## src/rtl/seg_scan4.sv

```systemverilog
// Four-digit multiplexed 7-segment scanner with a once-per-frame letter snapshot.
// Optional anti-ghosting blanking at the start of each slot when SEG_SCAN4_BLANK_EN is defined.
module seg_scan4 #(
    parameter int DIV   = 50000,
    parameter int BLANK = 4
) (
    input  logic        clk,
    input  logic        rst_n,
    input  logic [27:0] seg_in,
    output logic [3:0]  an,
    output logic [6:0]  seg_out,
    output logic        frame_tick
);

    localparam int CNT_W = $clog2(DIV);
    localparam logic [CNT_W-1:0] CNT_LAST = CNT_W'(DIV - 1);

    if (DIV < 2 || DIV > 1048576) begin : g_div_range
        $error("seg_scan4: DIV must lie in 2..2^20");
    end
    if (BLANK < 0 || BLANK >= DIV) begin : g_blank_range
        $error("seg_scan4: BLANK must lie in 0..DIV-1");
    end

    typedef enum logic [1:0] {D0, D1, D2, D3} dig_t;

    dig_t             dig_p0, dig_nxt;
    logic [CNT_W-1:0] cnt_p0, cnt_nxt;
    logic [27:0]      frame_p0;
    logic             slot_end;
    logic             frame_end;
    logic             blank;
    logic [3:0]       an_nxt;
    logic [6:0]       seg_nxt;

`ifdef SEG_SCAN4_BLANK_EN
    localparam logic [CNT_W-1:0] BLANK_C = CNT_W'(BLANK);
    assign blank = (cnt_p0 < BLANK_C);
`else
    assign blank = 1'b0;
`endif

    // Stage p0: slot counter, digit state and frame snapshot
    always_ff @(posedge clk or negedge rst_n) begin
        if (!rst_n) begin
            dig_p0   <= D0;
            cnt_p0   <= '0;
            frame_p0 <= '0;
        end else begin
            dig_p0 <= dig_nxt;
            cnt_p0 <= cnt_nxt;
            if (frame_end) begin
                frame_p0 <= seg_in;
            end
        end
    end

    always_comb begin
        slot_end  = (cnt_p0 == CNT_LAST);
        frame_end = slot_end && (dig_p0 == D3);
        cnt_nxt   = slot_end ? '0 : cnt_p0 + 1'b1;
        dig_nxt   = dig_p0;
        an_nxt    = 4'b1111;
        seg_nxt   = 7'h7f;

        if (slot_end) begin
            case (dig_p0)
                D0:      dig_nxt = D1;
                D1:      dig_nxt = D2;
                D2:      dig_nxt = D3;
                default: dig_nxt = D0;
            endcase
        end

        case (dig_p0)
            D0: begin
                an_nxt  = 4'b1110;
                seg_nxt = ~frame_p0[6:0];
            end
            D1: begin
                an_nxt  = 4'b1101;
                seg_nxt = ~frame_p0[13:7];
            end
            D2: begin
                an_nxt  = 4'b1011;
                seg_nxt = ~frame_p0[20:14];
            end
            default: begin
                an_nxt  = 4'b0111;
                seg_nxt = ~frame_p0[27:21];
            end
        endcase

        if (blank) begin
            an_nxt  = 4'b1111;
            seg_nxt = 7'h7f;
        end
    end

    // Stage p1: registered display outputs, one cycle behind the scan state
    always_ff @(posedge clk or negedge rst_n) begin
        if (!rst_n) begin
            an         <= 4'b1111;
            seg_out    <= 7'h7f;
            frame_tick <= 1'b0;
        end else begin
            an         <= an_nxt;
            seg_out    <= seg_nxt;
            frame_tick <= frame_end;
        end
    end

endmodule

```

## config.mk

```make
export PLATFORM = ihp-sg13g2
export DESIGN_NAME = seg_scan4
export DESIGN_NICKNAME = d
export VERILOG_FILES = /design/src/rtl/seg_scan4.sv
export SDC_FILE = /design/constraint.sdc
export NUM_CORES = 1
export LEC_CHECK = 0
export BUFFER_PORTS_ARGS = -buffer_cell sg13g2_buf_2
export CAP_MARGIN = 30
export CELL_PAD_IN_SITES_DETAIL_PLACEMENT = 1
export CELL_PAD_IN_SITES_GLOBAL_PLACEMENT = 1
export CORE_AREA = 18 18 117 120
export CTS_CLUSTER_DIAMETER = 30
export CTS_CLUSTER_SIZE = 8
export DETAILED_ROUTE_END_ITERATION = 8
export DIE_AREA = 0 0 135 138
export PLACE_DENSITY_LB_ADDON = 0.1
export RECOVER_POWER = 100
export SYNTH_ARGS = -nofsm -noshare
export SYNTH_HDL_FRONTEND = slang
export SYNTH_SLANG_ARGS = --single-unit
export TNS_END_PERCENT = 100
```

## constraint.sdc

```tcl
create_clock -name clk -period 1.6 [get_ports clk]
set_input_delay 0.08 -clock clk [delete_from_list [all_inputs] [get_ports clk]]
set_output_delay 0.08 -clock clk [all_outputs]
set_load 0.005 [all_outputs]
```

# Word level (Yosys, flattened, before mapping)
# Index checks and enable logic that the tools add are counted.
# classes
addsub	1
n_eq_ne	4
mux	4
n_bitwise	4
n_reduce_logical	2
# ops
op	n
$not A7 Y7	4
$pmux W7 S3	1
$add A16 B1 Y16 const B	1
$eq A16 B16 Y1 const B	1
$mux W16	1
$pmux W4 S3	1
$pmux W2 S3	1
$eq A2 B2 Y1 const B	2
$eq A2 B1 Y1 const B	1
$logic_not A2 Y1	1
$logic_and A1 B1 Y1	1
# word_totals
ff_bits	58
inputBits	30
out_inout_bits	12
word_cells	21

# Depth between registers and ports, before layout
# logic_depth
word_depth	2
ltp_mapped	6
ltp_nobuf	4

# Worst setup path after synthesis
# Ideal clock, no wire load.
# synth_timing
path_kind	reg2reg
start	reg cnt_p0[0]
end	reg frame_p0[21]
arrival_time_ns	1.100
path_slack_ns	0.379
stages_incl_launch_ff	7
synth_period_minus_slack_ns	1.221
cell_sequence	dfrbpq_1 and4_2 nand4_1 nor3_2 buf_8 buf_16 mux2_1
# synth_between
elab_chain_len	2
# synth_rtl
item	line_no	source
start, declared	28	logic [CNT_W-1:0] cnt_p0, cnt_nxt;
start signal, assigned	51	cnt_p0 <= cnt_nxt;
$eq A16 B16 Y1	59	slot_end = (cnt_p0 == CNT_LAST);
$logic_and A1 B1 Y1	60	frame_end = slot_end && (dig_p0 == D3);
end signal, assigned	53	frame_p0 <= seg_in;
end, declared	29	logic [27:0] frame_p0;
# Every way passes these cells.
# A chain may end at the register's enable or synchronous reset.

# Final worst setup path
# layout_timing
start	reg cnt_p0[0]
end	reg frame_p0[3]
# The elaborated chain is that of the path after synthesis.

==> impl_metrics.ini <==
[synth]
synth_top_area_share_pct = 63.0
ys_ff_latch = 58
syn_inst = 176
synth.area.top_cells = dfrbpq_1, mux2_1, mux4_1
synth_top_area_cell = dfrbpq_1
synth_warnings = 1
syn_avg_cell_area_um2 = 25.6
syn-num-nets = 206
synth_area_um2 = 4510
seq_area_frac_synth_pct = 63.0
synth_cell_types = 23

[power_and_ir_drop]
ir_drop_uv = 5360
p_clk_share_pct = 36.5
swShare_pct = 13.8
total_leakage_power_nw = 260
power.switching_mw = 0.442
power.density_nw_per_um2 = 556
finalPower_mw = 3.21
intPower_mw = 2.77
p_comb_share_pct = 2.8
seqPwrFrac_pct = 60.7

[global_route]
grt_max_degree = 17
overflow = 0
grt_pass1_wl_um = 12800
grt_usage_pct = 6.44
grt_pass1_vias = 1857
antenna_found_initial = 0

[finish]
nets = 311
drive_above_1_share_pct = 20.0
most-common-layout-cells = dfrbpq_1, buf_1, buf_2
mostFrequentLayoutCell = dfrbpq_1
n_fill_cell = 559
utilization_pct = 59.7
layout-area-overhead-vs-synth_pct = 28.1
antenna_cells = 0
multiInputGateArea_um2 = 1450
seq_area_um2 = 2840

[floorplanning]
coreArea_um2 = 9670
pin_count = 42
num_rows = 26
dieArea_um2 = 18600
taps = 0
start_util_pct = 46.6
die-width_um = 135
die_h_um = 138

[drt]
routedWlPerCell_um = 28.1
drt_iter0_markers = 55
routed_via_density = 5.69
dr.pass1.iters = 4
wl_metal3_um = 3270
ant_nets = 0
via_count = 1621
dr_wl_metal4_um = 48
drc = 0
drt-metal2-wl_um = 4710
wl_um = 8020

[worst_setup_path]
cp_slowest_cell = and4_1
critPathArrivalTime_ps = 1650
path_cells = and4_1 > nand4_1 > nor3_2 > buf_2 > buf_1 > mux2_2
start_kind = flip-flop
path_class = flip-flop to flip-flop
cp-end-kind = flip-flop
cp.required_ps = 1810
slowest_delay_ps = 250
path_max_fanout = 8

[place]
dpl.hpwl_um = 5700
port_buffers = 41
gp_congestion = 0.508

[worst_hold_path]
hold_class = input port to asynchronous set/reset pin

[run_status]
outcome = complete, but fails checks
violations = max-fanout violations

[timing]
fin_crit_ps = 1450
setup_violations = 0
worst_slew_pin_slew_ps = 323
drv_fanout = 1
fmax_mhz = 692
hold_violations = 0
clock_skew_ps = 3.21
slew_headroom_pct = 87.1
grt_setup_unrepaired = no
whs_ps = 121
setup_tns_ps = 0
period_share_pct = 90.4
finalMaxSlewViolations = 0

[flow_run]
drv_cap = 0

[clock_network]
cts_setup_buffers = 0
cts_buffers = 17
clkTransAtPathRegs_ps = 30
cts_max_path_buffers = 2
clock_sinks = 58
cts_tree = built
clkLatencyLatePin_ps = 330
cts-root-buf = buf_4
htreeDepth = 4
[power groups by stage]
stage / Clock, mW / Sequential (mW) / Combinational [mW]
2_1_floorplan: 0 / 1.97 / 0.0000215
3_3_place_gp: 0 / 1.97 / 0.0470
3_5_place_dp: 0 / 1.97 / 0.0499
4_1_cts: 1.20 / 1.95 / 0.0923
5_1_grt: 1.27 / 1.95 / 0.0994
6_report: 1.17 / 1.95 / 0.0912
[final timing paths]
| kind | endpoint | slack, ps | cells past startpoint | start |
|---|---|---|---|---|
| hold reg to reg | cnt_p0[3] | 310 | 1 | cnt_p0[3] |
| max in group asynchronous | frame_p0[11] | 940 | 3 | rst_n |
| min in group clk | frame_p0[20] | 300 | 3 | seg_in[20] |
| hold / removal | frame_p0[27] | 120 | 1 | rst_n |
| setup / recovery | frame_p0[3] | 150 | 6 | cnt_p0[0] |
| setup reg to reg | frame_p0[3] | 150 | 6 | cnt_p0[0] |
[metrics by stage]
stage | instance area, um2 | instances | worst slack [ps]
2_1_floorplan | 4510 | 176 | 379
3_3_place_gp | 4920 | 234 | 254
3_5_place_dp | 4920 | 234 | 175
4_1_cts | 5800 | 285 | 156
5_1_grt | 5770 | 285 | 39.2
6_report | 5770 | 285 | 154
[layer usage]
metal	share of wire, %	up-vias	track usage, %
Metal5	0	-	0
Metal4	0.60	0	0
Metal3	41	5	9.65
Metal2	59	734	16.9
Metal1	-	882	-
[Yosys cell counts]
library cell,n
nand2_1,5
dfrbpq_1,58
and4_1,1
nand3_1,6
and4_2,1
mux2_1,20
inv_1,15
o21ai_1,2
nand4_1,7
nor4_1,2
nor3_1,3
nor3_2,1
buf_8,1
xnor2_1,11
mux4_1,7
nand3b_1,1
mux2_2,8
and2_1,3
xor2_1,5
buf_16,2
buf_1,2
nor2b_1,2
nor2_1,13
[cell families (layout without fill, tap and decap cells)]
logic type	Yosys count	count (layout)	synth area share, %
AO/OA/AOI/OAI	2	2	0.403
XOR/XNOR	16	16	5.15
buffers and inverters	20	129	4.67
flip-flops	58	58	63.0
multiplexers	35	35	17.5
AND/OR/NAND/NOR	45	45	9.22
[cell type report]
| cell class | instances | share of cell area [%] |
|---|---|---|
| timing repair buffer | 91 | 16.8 |
| clock buffer | 17 | 6.79 |
| clock inverter | 6 | 0.566 |
| inverter | 15 | 1.41 |
| sequential | 58 | 49.2 |
| multi-input combinational | 98 | 25.2 |
[state kept, by name, indices dropped and copies added (netlist names)]
signal	cells
an	4
frame_p0	28
dig_p0	2
seg_out	7
cnt_p0	16
frame_tick	1
[repair_timing]
item | 4_1_cts | 5_1_grt
gates resized for setup | 0 | 0
endpoints found under the hold margin | 28 | 0
hold buffers | 28 | 0
[critical path: cells and delay by family, from the launching register on]
kind / cells / cell delay [ps]
buffers and inverters: 2 / 350
flip-flops: 1 / 240
multiplexers: 1 / 200
AND/OR/NAND/NOR: 3 / 540
(Power assumes the default switching activity.)
